===== src/rtl/ad9361_tx_pkg.sv =====
// ad9361_tx_pkg: shared word-format constants, pattern/FSM encodings, sample type and word packer for the AD9361 TX path
package ad9361_tx_pkg;
    localparam int FRAME_BIT = 13;
    localparam int WORD_W = FRAME_BIT + 1;
    localparam int HALF_W = 6;
    localparam int SAMP_W = 12;
    localparam logic [WORD_W-1:0] IDLE_WORD = 14'h2000;
    localparam logic [1:0] PAT_STREAM = 2'b00;
    localparam logic [1:0] PAT_ZERO = 2'b01;
    localparam logic [1:0] PAT_RAMP = 2'b10;
    localparam logic [1:0] ST_IDLE = 2'd0;
    localparam logic [1:0] ST_HI = 2'd1;
    localparam logic [1:0] ST_LO = 2'd2;
    typedef struct packed {
        logic [SAMP_W-1:0] i;
        logic [SAMP_W-1:0] q;
    } iq_t;
    function automatic logic [WORD_W-1:0] pack_word(input logic frame, input logic [HALF_W-1:0] i, input logic [HALF_W-1:0] q);
        return {frame, i, 1'b0, q};
    endfunction
endpackage


===== src/rtl/ad9361_tx_fifo.sv =====
// ad9361_tx_fifo: sync first-word-through FIFO; ports ad9361_dclk, sys_nrst, push/wr_data in, pop in, rd_data/level out
module ad9361_tx_fifo #(
    parameter int AW = 3,
    parameter int DW = 24
) (
    input  logic          ad9361_dclk,
    input  logic          sys_nrst,
    input  logic          push,
    input  logic          pop,
    input  logic [DW-1:0] wr_data,
    output logic [DW-1:0] rd_data,
    output logic [AW:0]   level
);
    logic [DW-1:0] mem [2**AW];
    logic [AW-1:0] wr_ptr, rd_ptr;
    logic do_push, do_pop;
    assign do_push = push && !level[AW];
    assign do_pop = pop && (level != '0);
    assign rd_data = mem[rd_ptr];
    always_ff @(posedge ad9361_dclk)
        if (do_push) mem[wr_ptr] <= wr_data;
    always_ff @(posedge ad9361_dclk or negedge sys_nrst)
        if (!sys_nrst) begin
            wr_ptr <= '0;
            rd_ptr <= '0;
            level <= '0;
        end else begin
            if (do_push) wr_ptr <= wr_ptr + 1'b1;
            if (do_pop) rd_ptr <= rd_ptr + 1'b1;
            level <= level + {{AW{1'b0}}, do_push} - {{AW{1'b0}}, do_pop};
        end
endmodule


===== src/rtl/ad9361_tx_packer.sv =====
// ad9361_tx_packer: FIFO-buffered I/Q stream serialised to framed HI/LO words on ad9361_dout; ports tx_en, pattern_sel, clr_stats, s_valid/s_ready/s_i/s_q in, ad9361_dout, fifo_level, underflow_cnt/flag out
module ad9361_tx_packer
    import ad9361_tx_pkg::*;
#(
    parameter int FIFO_AW = 3,
    parameter int CNT_W = 16,
    parameter logic [SAMP_W-1:0] RAMP_STEP = 12'd1
) (
    input  logic               ad9361_dclk,
    input  logic               sys_nrst,
    input  logic               tx_en,
    input  logic [1:0]         pattern_sel,
    input  logic               clr_stats,
    input  logic               s_valid,
    output logic               s_ready,
    input  logic [SAMP_W-1:0]  s_i,
    input  logic [SAMP_W-1:0]  s_q,
    output logic [WORD_W-1:0]  ad9361_dout,
    output logic [FIFO_AW:0]   fifo_level,
    output logic [CNT_W-1:0]   underflow_cnt,
    output logic               underflow_flag
);
    logic [1:0] state, nxt;
    iq_t fifo_q, held, src;
    logic [SAMP_W-1:0] ramp;
    logic enter_hi, stream, ramp_sel, pop, uf;
    assign s_ready = sys_nrst && !fifo_level[FIFO_AW];
    assign nxt = (state == ST_HI) ? ST_LO : (tx_en ? ST_HI : ST_IDLE);
    assign enter_hi = nxt == ST_HI;
    assign stream = pattern_sel == PAT_STREAM;
    assign ramp_sel = pattern_sel == PAT_RAMP;
    assign pop = enter_hi && stream && (fifo_level != '0);
    assign uf = enter_hi && stream && (fifo_level == '0);
    assign src = pop ? fifo_q : (enter_hi && ramp_sel) ? {ramp, ~ramp} : '0;
    ad9361_tx_fifo #(.AW(FIFO_AW), .DW(2 * SAMP_W)) u_fifo (
        .ad9361_dclk(ad9361_dclk),
        .sys_nrst(sys_nrst),
        .push(s_valid && s_ready),
        .pop(pop),
        .wr_data({s_i, s_q}),
        .rd_data(fifo_q),
        .level(fifo_level)
    );
    always_ff @(posedge ad9361_dclk or negedge sys_nrst)
        if (!sys_nrst) begin
            state <= ST_IDLE;
            held <= '0;
            ramp <= '0;
            ad9361_dout <= IDLE_WORD;
            underflow_cnt <= '0;
            underflow_flag <= 1'b0;
        end else begin
            state <= nxt;
            if (enter_hi) held <= src;
            if (enter_hi && ramp_sel) ramp <= ramp + RAMP_STEP;
            ad9361_dout <= enter_hi ? pack_word(1'b1, src.i[SAMP_W-1:HALF_W], src.q[SAMP_W-1:HALF_W])
                         : (nxt == ST_LO) ? pack_word(1'b0, held.i[HALF_W-1:0], held.q[HALF_W-1:0])
                         : IDLE_WORD;
            underflow_cnt <= clr_stats ? '0 : (uf && !(&underflow_cnt)) ? underflow_cnt + 1'b1 : underflow_cnt;
            underflow_flag <= clr_stats ? 1'b0 : (underflow_flag || uf);
        end
endmodule


===== config.mk =====
export PLATFORM = asap7
export DESIGN_NAME = ad9361_tx_packer
export DESIGN_NICKNAME = d
export VERILOG_FILES = /design/src/rtl/ad9361_tx_pkg.sv /design/src/rtl/ad9361_tx_fifo.sv /design/src/rtl/ad9361_tx_packer.sv
export SDC_FILE = /design/constraint.sdc
export NUM_CORES = 1
export LEC_CHECK = 0
export BUFFER_PORTS_ARGS = -buffer_cell BUFx2_ASAP7_75t_R
export CAP_MARGIN = 20
export CORE_MARGIN = 1
export CORE_UTILIZATION = 50
export CORNER = WC
export CTS_CLUSTER_DIAMETER = 5
export CTS_CLUSTER_SIZE = 12
export DETAILED_ROUTE_END_ITERATION = 8
export PLACE_DENSITY_LB_ADDON = 0.08
export SYNTH_ARGS = -nofsm -noshare
export SYNTH_HDL_FRONTEND = slang
export SYNTH_SLANG_ARGS = --single-unit
export TNS_END_PERCENT = 100

===== constraint.sdc =====
# times in ps, capacitances in fF
create_clock -name ad9361_dclk -period 940 [get_ports ad9361_dclk]
set_input_delay 0 -clock ad9361_dclk [delete_from_list [all_inputs] [get_ports ad9361_dclk]]
set_output_delay 0 -clock ad9361_dclk [all_outputs]
set_load 1 [all_outputs]

==> results of run 1 <==
## flip-flops by register name, summed over array words and instances, names as in the netlist
name / flops
ad9361_dout: 13
u_fifo.rd_ptr: 3
held: 12
underflow_flag: 1
state: 2
u_fifo.mem: 192
u_fifo.level: 4
underflow_cnt: 16
u_fifo.wr_ptr: 3
ramp: 12
## tightest hold or removal path: cells and delay by family
kind            cells  cell delay [ps]
simple gates        2               64
compound gates      2               59
buf+inv             2               45
## worst paths after layout
kind | startpoint | cells past startpoint | slack (ps) | endpoint
setup / recovery | u_fifo.level[3]$_DFF_PN0_ | 7 | 312 | u_fifo.mem[5][10]$_DFFE_PP_
hold / removal | pattern_sel[0] | 6 | 10 | held[12]$_DFFE_PN0P_
setup reg to reg | u_fifo.level[3]$_DFF_PN0_ | 7 | 312 | u_fifo.mem[5][10]$_DFFE_PP_
hold reg to reg | u_fifo.mem[0][2]$_DFFE_PP_ | 2 | 97 | u_fifo.mem[0][2]$_DFFE_PP_
max in group asynchronous | sys_nrst | 8 | 827 | u_fifo.rd_ptr[0]$_DFFE_PN0P_
min in group asynchronous | sys_nrst | 7 | 25 | u_fifo.wr_ptr[2]$_DFFE_PN0P_
## power by group through the flow
stage	registers [W]	logic, W	clock network (W)
6_report	0.000391	0.000298	0.000251
5_1_grt	0.000394	0.000314	0.000264
4_1_cts	0.000391	0.000298	0.000254
3_5_place_dp	0.000398	0.000287	0
3_3_place_gp	0.000398	0.000286	0
2_1_floorplan	0.000389	0.000260	0
## cells in the final DEF (no fill, tap or decap), drive strengths merged, types with 10 or more instances in the layout
cell,n
AND2,33
AND3,39
AO21,216
AO221,24
BUF,284
DFFASRHQN,66
DFFHQN,192
INV,159
NAND2,85
NOR2,191
OA21,19
OA211,76
OAI21,19
OR3,48
OR4,10
TIEHI,66
XNOR2,23
## cell type report
type / instances / area, sq um / area share [%]
clock inverters: 15 / 1.37 / 0.687
flip-flops and latches: 258 / 81.0 / 40.6
tie cells: 67 / 2.93 / 1.47
multi-input cells: 806 / 77.8 / 39.0
clock buffers: 54 / 8.89 / 4.46
inverters: 144 / 6.31 / 3.17
well taps: 136 / 3.97 / 1.99
repair buffers: 230 / 17.0 / 8.54
## cell families (layout without fill, tap and decap cells)
family	count (synthesis)	after routing	share of synthesized area [%]
buffers and inverters	234	443	7.59
flip-flops	258	258	47.1
AO/OA/AOI/OAI	360	360	21.2
adder cells (fa/ha/maj)	1	1	0.119
XOR/XNOR	23	23	2.14
AND/OR/NAND/NOR	422	422	21.8
other	2	67	0.0509
## metal layers
metal	up-vias	GRT usage, %
M3	538	19.6
M1	4729	-
M5	0	1.97
M2	6551	24.4
M6	0	0
M4	88	2.09
M7	-	0
## metrics by stage
step / util [%] / hold WS [ps] / cells
after global placement: 52.6 / 26.2 / 1494
after CTS: 58.8 / 0.995 / 1709
after global routing: 58.8 / 8.83 / 1710
final: 58.8 / 9.88 / 1710
after detailed placement: 52.6 / 26.0 / 1494
after floorplan: - / -42.8 / 1365
## timing repair
item	CTS	global route
setup buffers	0	0
hold buffers	146	1
endpoints found under the hold margin	289	1
==> out/results.ini, run 1 <==
[run_status]
status = finished clean

[floorplan]
die_w_microns = 20.5
start_util_pct = 50.7
core_area_sq_um = 339
die_area_sq_um = 422
rows = 68
ios = 67
die_h_microns = 20.5

[power_and_ir_drop]
comb_power_share_pct = 31.7
irDropWorstVdd_mv = 1.72
power.leakage_nw = 2260
seqPwrFrac_pct = 41.5
pwr-share-clk_pct = 26.7
powerDensity_nw_per_um2 = 4720
total_power_w = 0.000940
netSwitchingPower_w = 0.000284
intPower_w = 0.000654
switching_share_pct = 30.2

[synthesis]
synthFlopType = DFFHQNx1
synth.yosys.seq_area_share_pct = 47.1
ys_ff_latch = 258
synth_cell_types = 32
synth_area_leaders = DFFHQNx1, DFFASRHQNx1, AO21x1
synth_most_common_cell = AO21x1
yosysWarningCount = 1
syn_area_sq_um = 172
synth_top_area_cell = DFFHQNx1
synth_top_area_share_pct = 32.6
avgSynthCellArea_sq_um = 0.132
syn_inst = 1300
synth_common_cells = AO21x1, DFFHQNx1, NOR2x1
async_flop_share_pct = 25.6

[timing]
tightest_slew_ps = 279
setup_tns_ps = 0
setup_violations = 0
drv_slew = 0
fin_crit_sh_pct = 66.8
relSlewSlack_pct = 12.7
setup_ws_ps = 312
rsz0062_at_grt = no
min_period_ps = 628
hold_viol_final = 0
max_freq_mhz = 1590
fin_skew_ps = 11.6

[placed_design]
gp_congestion = 0.549
dpl_cell_area_sq_um = 178
dp_slack_ps = 340
dp_hpwl_microns = 2100
port_buffers = 65

[flow_run]
maxCapViolCount = 0

[routing]
num_vias = 11906
top_layer = M5
dr_wl_m4_microns = 251
wl_m3_microns = 1660
avgRoutedWirePerCell_microns = 2.05
firstDrtPassIters = 4
drtIter0Drc = 255
ant_nets = 0
via_per_inst = 6.96
wl_microns = 3500
drc = 0
drt-m2-wl_microns = 1510

[worst_setup_path]
cp_max_fo = 36
crit_buf_inv = 2
cp_slowest_cell = BUFx3
cp_top_family = simple AND/OR/NAND/NOR gates
cp.required_ps = 1068
path_class = reg2reg
arrival_ps = 756
cpPeakStageDelay_ps = 130
crit_path_frequent_cell = AND3x1
cp-end-kind = register
cp-start-kind = register
path_cells = AND3x1 -> AND2x2 -> AND3x1 -> BUFx3 -> NOR2x1 -> AO21x1 -> BUFx2

[worst_hold_path]
hp-class = in2reg

[grt]
grt.total_usage_pct = 9.85
grt_pass1_wl_microns = 5450
grt_max_degree = 94
overflow = 0
grt_pass1_vias = 10489

[final_layout]
n_antenna_cell = 0
filler_cell_count = 1870
drive_gt1_share_pct = 29.2
design_area_sq_um = 199
nets = 1577
syn_to_final_growth_pct = 15.9

[clock_tree]
cts_root_buf = BUFx4
cts_buffer_depth = 3
cts_tree = built
clk_latency_ps = 138
cts_buffers = 38
path_clk_slew_ps = 24
clock_sinks = 258
cts-htree-levels = 2

(Power assumes the default switching activity.)
==> run 2, diff against run 1 <==
clock period = 640 ps   (was 940 ps; I/O delays follow)
==> run 2 against run 1 <==
Flip-flop and latch count is the same. Combinational power increased by 52%. Setup slack worse by 210 ps. Cell count is 0.41% higher. Maximum frequency is 16% higher. Critical path depth unchanged. Via count grew 1.2%. Routed wire length rose by 3.1%. Count of clock-buffer cells in the layout increased by 5. First-iteration DRC count increased by 19%. Clock skew decreased by 1.9 ps. Sequential share of layout area fell by 0.24 points.
==> out/results.ini, run 2 (synthesized netlist as in run 1, its figures left out) <==
[final_layout]
filler_cell_count = 1801  ; was 1870
final_common_cell = BUFx2  ; unchanged
design_area_sq_um = 201  ; was 199 sq um
layout_common_cells = BUFx2, AO21x1, DFFHQNx1  ; unchanged
largest_register_ffs = 192  ; unchanged
regMostFlops = u_fifo.mem  ; unchanged
multi_input_area_sq_um = 77.8  ; unchanged
ff_latch_area_sq_um = 81.0  ; unchanged
drive_gt1_share_pct = 29.5  ; was 29.2%
syn_to_final_growth_pct = 16.6  ; was 15.9%
nets = 1583  ; was 1577
reg_top3 = u_fifo.mem x192, underflow_cnt x16, ad9361_dout x13  ; unchanged
n_antenna_cell = 0  ; unchanged

[routing]
firstDrtPassIters = 4  ; unchanged
drc = 0  ; unchanged
num_vias = 12054  ; was 11906
ant_nets = 0  ; unchanged
avgRoutedWirePerCell_microns = 2.10  ; was 2.05 microns
via_per_inst = 7.02  ; was 6.96
drtIter0Drc = 303  ; was 255
wl_microns = 3610  ; was 3500 microns

[timing]
fin_skew_ps = 9.68  ; was 11.6 ps
rsz0062_at_grt = no  ; unchanged
relSlewSlack_pct = 19.8  ; was 12.7%
tightest_slew_ps = 257  ; was 279 ps
setup_violations = 0  ; unchanged
max_freq_mhz = 1850  ; was 1590 MHz
fin_crit_sh_pct = 84.2  ; was 66.8%
drv_slew = 0  ; unchanged
hold_viol_final = 0  ; unchanged
setup_tns_ps = 0  ; unchanged
min_period_ps = 539  ; was 628 ps

[clock_tree]
cts_tree = built  ; unchanged
cts_root_buf = BUFx4  ; unchanged
cts_buffers = 39  ; was 38
clk_latency_ps = 139  ; was 138 ps
cts_post_setup_buffers_inserted = 0  ; unchanged
path_clk_slew_ps = 23  ; was 24 ps
clock_sinks = 258  ; unchanged
ctsHoldBuffers = 147  ; was 146
cts_buffer_depth = 3  ; unchanged
cts_resized = 0
cts-htree-levels = 2  ; unchanged

[floorplan]
core_area_sq_um = 339  ; unchanged
start_util_pct = 50.7  ; unchanged
die_w_microns = 20.5  ; unchanged
ios = 67  ; unchanged
rows = 68  ; unchanged
die_area_sq_um = 422  ; unchanged
die_h_microns = 20.5  ; unchanged

[placed_design]
dp_hpwl_microns = 2180  ; was 2100 microns
dpl_cell_area_sq_um = 179  ; was 178 sq um
gp_congestion = 0.560  ; was 0.549
port_buffers = 65  ; unchanged

[worst_setup_path]
cpPeakStageDelay_ps = 116  ; was 130 ps
endpoint = u_fifo.mem[3][3]$_DFFE_PP_  ; was u_fifo.mem[5][10]$_DFFE_PP_
crit_path_frequent_cell = AND3x1  ; unchanged
cp.required_ps = 774  ; was 1068 ps
cp-end-kind = register  ; unchanged
path_cells = AND3x1 -> AND2x2 -> AND3x1 -> BUFx6f -> NOR2x1 -> AO21x1 -> BUFx2  ; was AND3x1 -> AND2x2 -> AND3x1 -> BUFx3 -> NOR2x1 -> AO21x1 -> BUFx2
r2r_slack_ps = 101  ; was 312 ps
path_class = reg2reg  ; unchanged
startpoint = u_fifo.level[3]$_DFF_PN0_  ; unchanged
arrival_ps = 673  ; was 756 ps
r2r-end = u_fifo.mem[3][3]$_DFFE_PP_  ; was u_fifo.mem[5][10]$_DFFE_PP_
r2r_cells = 7  ; unchanged
cp_slowest_cell = DFFASRHQNx1  ; was BUFx3
cp_max_fo = 40  ; was 36
cp-start-kind = register  ; unchanged
r2r-start = u_fifo.level[3]$_DFF_PN0_  ; unchanged

[grt]
grt.total_usage_pct = 10.3  ; was 9.85%
overflow = 0  ; unchanged
grt_max_degree = 73  ; was 94
grt_pass1_wl_microns = 5640  ; was 5450 microns
grt_pass1_vias = 10767  ; was 10489

[power_and_ir_drop]
powerDensity_nw_per_um2 = 7010  ; was 4720 nW/um^2
irDropWorstVdd_mv = 2.49  ; was 1.72 mV
power.leakage_nw = 2280  ; was 2260 nW

[run_status]
status = finished clean  ; unchanged

[worst_hold_path]
hp-class = in2reg  ; unchanged

[flow_run]
maxCapViolCount = 0  ; unchanged

-- run 2: worst max-delay path, delay by kind of cell (launching register included) --
family	cells	cell delay, ps
buffers and inverters	2	112
AO/OA/AOI/OAI	1	36
AND/OR/NAND/NOR	4	258
flip-flops	1	116
-- run 2: cell type report --
type                            instances  share of cell area [%]
Clock buffer                           59                    4.83
Timing Repair Buffer                  235                    8.75
Inverter                              144                    3.15
Tie cell                               67                    1.46
Clock inverter                         12                   0.625
Tap cell                              136                    1.98
Sequential cell                       258                    40.4
Multi-Input combinational cell        806                    38.8
-- run 2: per-stage QoR --
step | std cells | utilization [%] | hold slack, ps | total power, W | setup WS (ps)
2_1_floorplan | 1365 | - | -42.8 | 0.000952 | 147
3_3_place_gp | 1499 | 52.8 | 26.3 | 0.00101 | 135
3_5_place_dp | 1499 | 52.8 | 25.1 | 0.00101 | 131
4_1_cts | 1717 | 59.1 | 6.97 | 0.00141 | 106
5_1_grt | 1717 | 59.1 | 4.92 | 0.00145 | 88.5
6_report | 1717 | 59.1 | 14.5 | 0.00141 | 101
-- run 2: metal layers --
metal	vias to the layer above	routed length, microns	track usage, %
M2	6633	1560	25.8
M6	0	0	0
M3	586	1690	20.2
M5	0	89	2.14
M4	93	276	2.09
M7	-	0	0
M1	4742	-	-
-- run 2: worst min-delay path by stage --
stage          startpoint                           end  cells past startpoint  slack (ps)
2_1_floorplan    sys_nrst     ad9361_dout[13]$_DFF_PN1_                      0         -43
3_3_place_gp     sys_nrst  underflow_cnt[3]$_DFFE_PN0P_                      1          26
3_5_place_dp     sys_nrst  underflow_cnt[2]$_DFFE_PN0P_                      1          25
4_1_cts            s_q[1]    u_fifo.mem[5][1]$_DFFE_PP_                      6           7
5_1_grt            s_i[7]   u_fifo.mem[4][19]$_DFFE_PP_                      6           5
6_report           s_i[7]   u_fifo.mem[4][19]$_DFFE_PP_                      6          15
-- run 2: power by group --
| part | leakage, nW | switching (W) | internal (W) |
|---|---|---|---|
| clock network | 199 | 0.000151 | 0.000233 |
| registers | 784 | 0.0000617 | 0.000506 |
| logic | 1300 | 0.000211 | 0.000241 |
==> run 3, diff against run 2 <==
ABC_AREA = 1   (was default)
clock period = 555 ps   (was 640 ps; I/O delays follow)
==> run 3 against run 2 <==
Flip-flop and latch count unchanged. Sequential share of layout area down 0.26 points. Final area rose by 0.64%. Worst hold slack lost 4.9 ps. Count of clock-buffer cells in the layout shrank 3.
==> out/results.ini, run 3 <==
[run_status]
status = finished clean  ; unchanged

[routing]
wl_m3_microns = 1780  ; was 1690 microns
via_per_inst = 7.11  ; was 7.02
drc = 0  ; unchanged
ant_nets = 0  ; unchanged
dr_wl_m4_microns = 290  ; was 276 microns
drtIter0Drc = 234  ; was 303
firstDrtPassIters = 3  ; was 4
num_vias = 12042  ; was 12054
wl_microns = 3700  ; was 3610 microns
avgRoutedWirePerCell_microns = 2.18  ; was 2.10 microns
drt-m2-wl_microns = 1550  ; was 1560 microns

[worst_setup_path]
r2r-start = underflow_cnt[0]$_DFFE_PN0P_  ; was u_fifo.level[3]$_DFF_PN0_
r2r-end = underflow_cnt[11]$_DFFE_PN0P_  ; was u_fifo.mem[3][3]$_DFFE_PP_
arrival_ps = 629  ; was 673 ps
crit_buf_inv = 2  ; unchanged
startpoint = underflow_cnt[0]$_DFFE_PN0P_  ; was u_fifo.level[3]$_DFF_PN0_
r2r_cells = 10  ; was 7
cp_top_family = simple AND/OR/NAND/NOR gates  ; unchanged
cp_max_fo = 9  ; was 40
cp_slowest_cell = DFFASRHQNx1  ; unchanged
cp.required_ps = 662  ; was 774 ps
cp-start-kind = register  ; unchanged
cpPeakStageDelay_ps = 114  ; was 116 ps
cp.depth = 10  ; was 7
r2r_slack_ps = 33  ; was 101 ps
path_cells = NOR2x2 -> NAND3x1 -> NOR3x2 -> NAND3x2 -> NOR2x1 -> AOI21x1 -> BUFx2 -> NAND2x1 -> AOI21x1 -> BUFx2  ; was AND3x1 -> AND2x2 -> AND3x1 -> BUFx6f -> NOR2x1 -> AO21x1 -> BUFx2
endpoint = underflow_cnt[11]$_DFFE_PN0P_  ; was u_fifo.mem[3][3]$_DFFE_PP_
cp-end-kind = register  ; unchanged
path_class = reg2reg  ; unchanged

[timing]
setup_tns_ps = 0  ; unchanged
hold_viol_final = 0  ; unchanged
fin_skew_ps = 11.2  ; was 9.68 ps
relSlewSlack_pct = 22.2  ; was 19.8%
fin_crit_sh_pct = 94.0  ; was 84.2%
tightest_slew_ps = 249  ; was 257 ps
max_freq_mhz = 1920  ; was 1850 MHz
min_period_ps = 522  ; was 539 ps
drv_slew = 0  ; unchanged
rsz0062_at_grt = no  ; unchanged
setup_violations = 0  ; unchanged

[clock_tree]
path_clk_slew_ps = 21  ; was 23 ps
cts_tree = built  ; unchanged
cts-htree-levels = 2  ; unchanged
cts_buffers = 38  ; was 39
cts_post_setup_buffers_inserted = 0  ; unchanged
cts_root_buf = BUFx4  ; unchanged
ctsHoldBuffers = 146  ; was 147
clk_latency_ps = 140  ; was 139 ps
clock_sinks = 258  ; unchanged
cts_buffer_depth = 3  ; unchanged

[synthesis]
synth_compound_gate_area_share_pct = 24.5  ; was 21.2%
syn_inst = 1266  ; was 1300
ys_ff_latch = 258  ; unchanged
synth_top_area_cell = DFFHQNx1  ; unchanged
synthXorXnorAreaFrac_pct = 1.68  ; was 2.14%
avgSynthCellArea_sq_um = 0.136  ; was 0.132 sq um
synth_top_area_share_pct = 32.6  ; about the same
synthFlopType = DFFHQNx1  ; unchanged
synth_most_common_cell = AO21x1  ; unchanged
synth_cell_types = 35  ; was 32
synth-simple-area-share_pct = 20.7  ; was 21.8%
async_flop_share_pct = 25.6  ; unchanged
synth_comb_area_leader = compound AO/OA/AOI/OAI gates  ; was simple AND/OR/NAND/NOR gates
synth_common_cells = AO21x1, NOR2x1, DFFHQNx1  ; was AO21x1, DFFHQNx1, NOR2x1
synth_area_leaders = DFFHQNx1, AO21x1, DFFASRHQNx1  ; was DFFHQNx1, DFFASRHQNx1, AO21x1
syn_area_sq_um = 172  ; about the same
yosysWarningCount = 1  ; unchanged
synthAdderAreaFrac_pct = 0.119  ; about the same
synth.yosys.seq_area_share_pct = 47.2  ; was 47.1%

[power_and_ir_drop]
power.leakage_nw = 2140  ; was 2280 nW
pwr-share-clk_pct = 21.0  ; was 27.3%
seqPwrFrac_pct = 41.7  ; was 40.4%
netSwitchingPower_w = 0.000673  ; was 0.000424 W
comb_power_share_pct = 37.3  ; was 32.3%
irDropWorstVdd_mv = 2.45  ; was 2.49 mV
switching_share_pct = 30.7  ; was 30.1%
intPower_w = 0.00151  ; was 0.000980 W
powerDensity_nw_per_um2 = 10800  ; was 7010 nW/um^2

[final_layout]
regMostFlops = u_fifo.mem  ; unchanged
final_core_util_pct = 59.5  ; was 59.1%
largest_register_ffs = 192  ; unchanged
syn_to_final_growth_pct = 17.6  ; was 16.6%
n_antenna_cell = 0  ; unchanged
reg_top3 = u_fifo.mem x192, underflow_cnt x16, ad9361_dout x13  ; unchanged
final_common_cell = AO21x1  ; was BUFx2
filler_cell_count = 1822  ; was 1801
layout_common_cells = AO21x1, NOR2x1, BUFx2  ; was BUFx2, AO21x1, DFFHQNx1
drive_gt1_share_pct = 26.5  ; was 29.5%
nets = 1560  ; was 1583
instances_no_fill = 1693  ; was 1717

[grt]
overflow = 0  ; unchanged
grt_pass1_vias = 11126  ; was 10767
grt.total_usage_pct = 10.6  ; was 10.3%
grt_max_degree = 66  ; was 73
grt_pass1_wl_microns = 5800  ; was 5640 microns

[floorplan]
start_util_pct = 50.6  ; was 50.7%
die_h_microns = 20.5  ; about the same
rows = 68  ; unchanged
die_area_sq_um = 421  ; was 422 sq um
ios = 67  ; unchanged
die_w_microns = 20.5  ; about the same
core_area_sq_um = 339  ; unchanged

[worst_hold_path]
hold_path.startpoint = s_valid  ; was s_i[7]
hp-class = in2reg  ; unchanged

[placed_design]
place_inst = 1478  ; was 1499
port_buffers = 65  ; unchanged
dp_hpwl_microns = 2260  ; was 2180 microns
gp_congestion = 0.557  ; was 0.560

[flow_run]
maxCapViolCount = 0  ; unchanged

## run 3: cells by family (layout without fill, tap and decap cells)
logic type | Yosys count | after routing
compound gates | 433 | 433
xor+xnor | 18 | 18
fa+ha+maj | 1 | 1
buf+inv | 161 | 387
flops | 258 | 258
other cells | 2 | 67
simple gates | 393 | 393
## run 3: power groups by stage
stage	combinational (W)	clock, W	sequential [W]
floorplan	0.000698	0	0.000907
global placement	0.000775	0	0.000925
detailed placement	0.000778	0	0.000924
CTS	0.000817	0.000463	0.000912
global route	0.000861	0.000479	0.000925
finish	0.000818	0.000459	0.000913
## run 3: layout make-up
class | count | area (sq um) | share of cell area [%]
Tap cell | 136 | 3.97 | 1.96
Sequential cell | 258 | 81.0 | 40.1
Inverter | 74 | 3.37 | 1.67
Multi-Input combinational cell | 845 | 80.7 | 40.0
Timing Repair Buffer | 244 | 18.4 | 9.11
Clock inverter | 13 | 1.56 | 0.773
Clock buffer | 56 | 9.91 | 4.91
Tie cell | 67 | 2.93 | 1.45
## run 3: worst min-delay path by stage
stage / end / slack (ps) / cells past startpoint
detailed placement: underflow_cnt[8]$_DFFE_PN0P_ / 54 / 2
CTS: state[0]$_DFF_PN0_ / 6 / 6
global placement: underflow_cnt[7]$_DFFE_PN0P_ / 53 / 2
finish: u_fifo.level[0]$_DFF_PN0_ / 10 / 5
floorplan: ad9361_dout[13]$_DFF_PN1_ / -43 / 0
global route: state[0]$_DFF_PN0_ / 5 / 6
## run 3: worst register-to-register path: stages, from the launching register on
cell	delay (ps)
DFFASRHQNx1	114
NOR2x2	44
NAND3x1	48
NOR3x2	44
NAND3x2	46
NOR2x1	28
AOI21x1	23
BUFx2	65
NAND2x1	28
AOI21x1	19
BUFx2	32
## run 3: per-layer routing
layer | share of wire [%] | global-route usage, % | vias to the layer above
M7 | 0 | 0 | -
M2 | 42 | 25.5 | 6682
M4 | 7.8 | 2.22 | 90
M1 | - | - | 4719
M3 | 48 | 21.6 | 551
M5 | 2.1 | 2.02 | 0
M6 | 0 | 0 | 0
## run 3: metrics by stage
step	hold slack, ps	worst slack [ps]	area, sq um	total power [W]
3_5_place_dp	53.5	60.0	180	0.00170
2_1_floorplan	-42.8	74.9	174	0.00161
4_1_cts	5.54	33.4	202	0.00219
5_1_grt	4.74	13.3	202	0.00227
3_3_place_gp	53.3	64.2	180	0.00170
6_report	9.61	33.1	202	0.00219
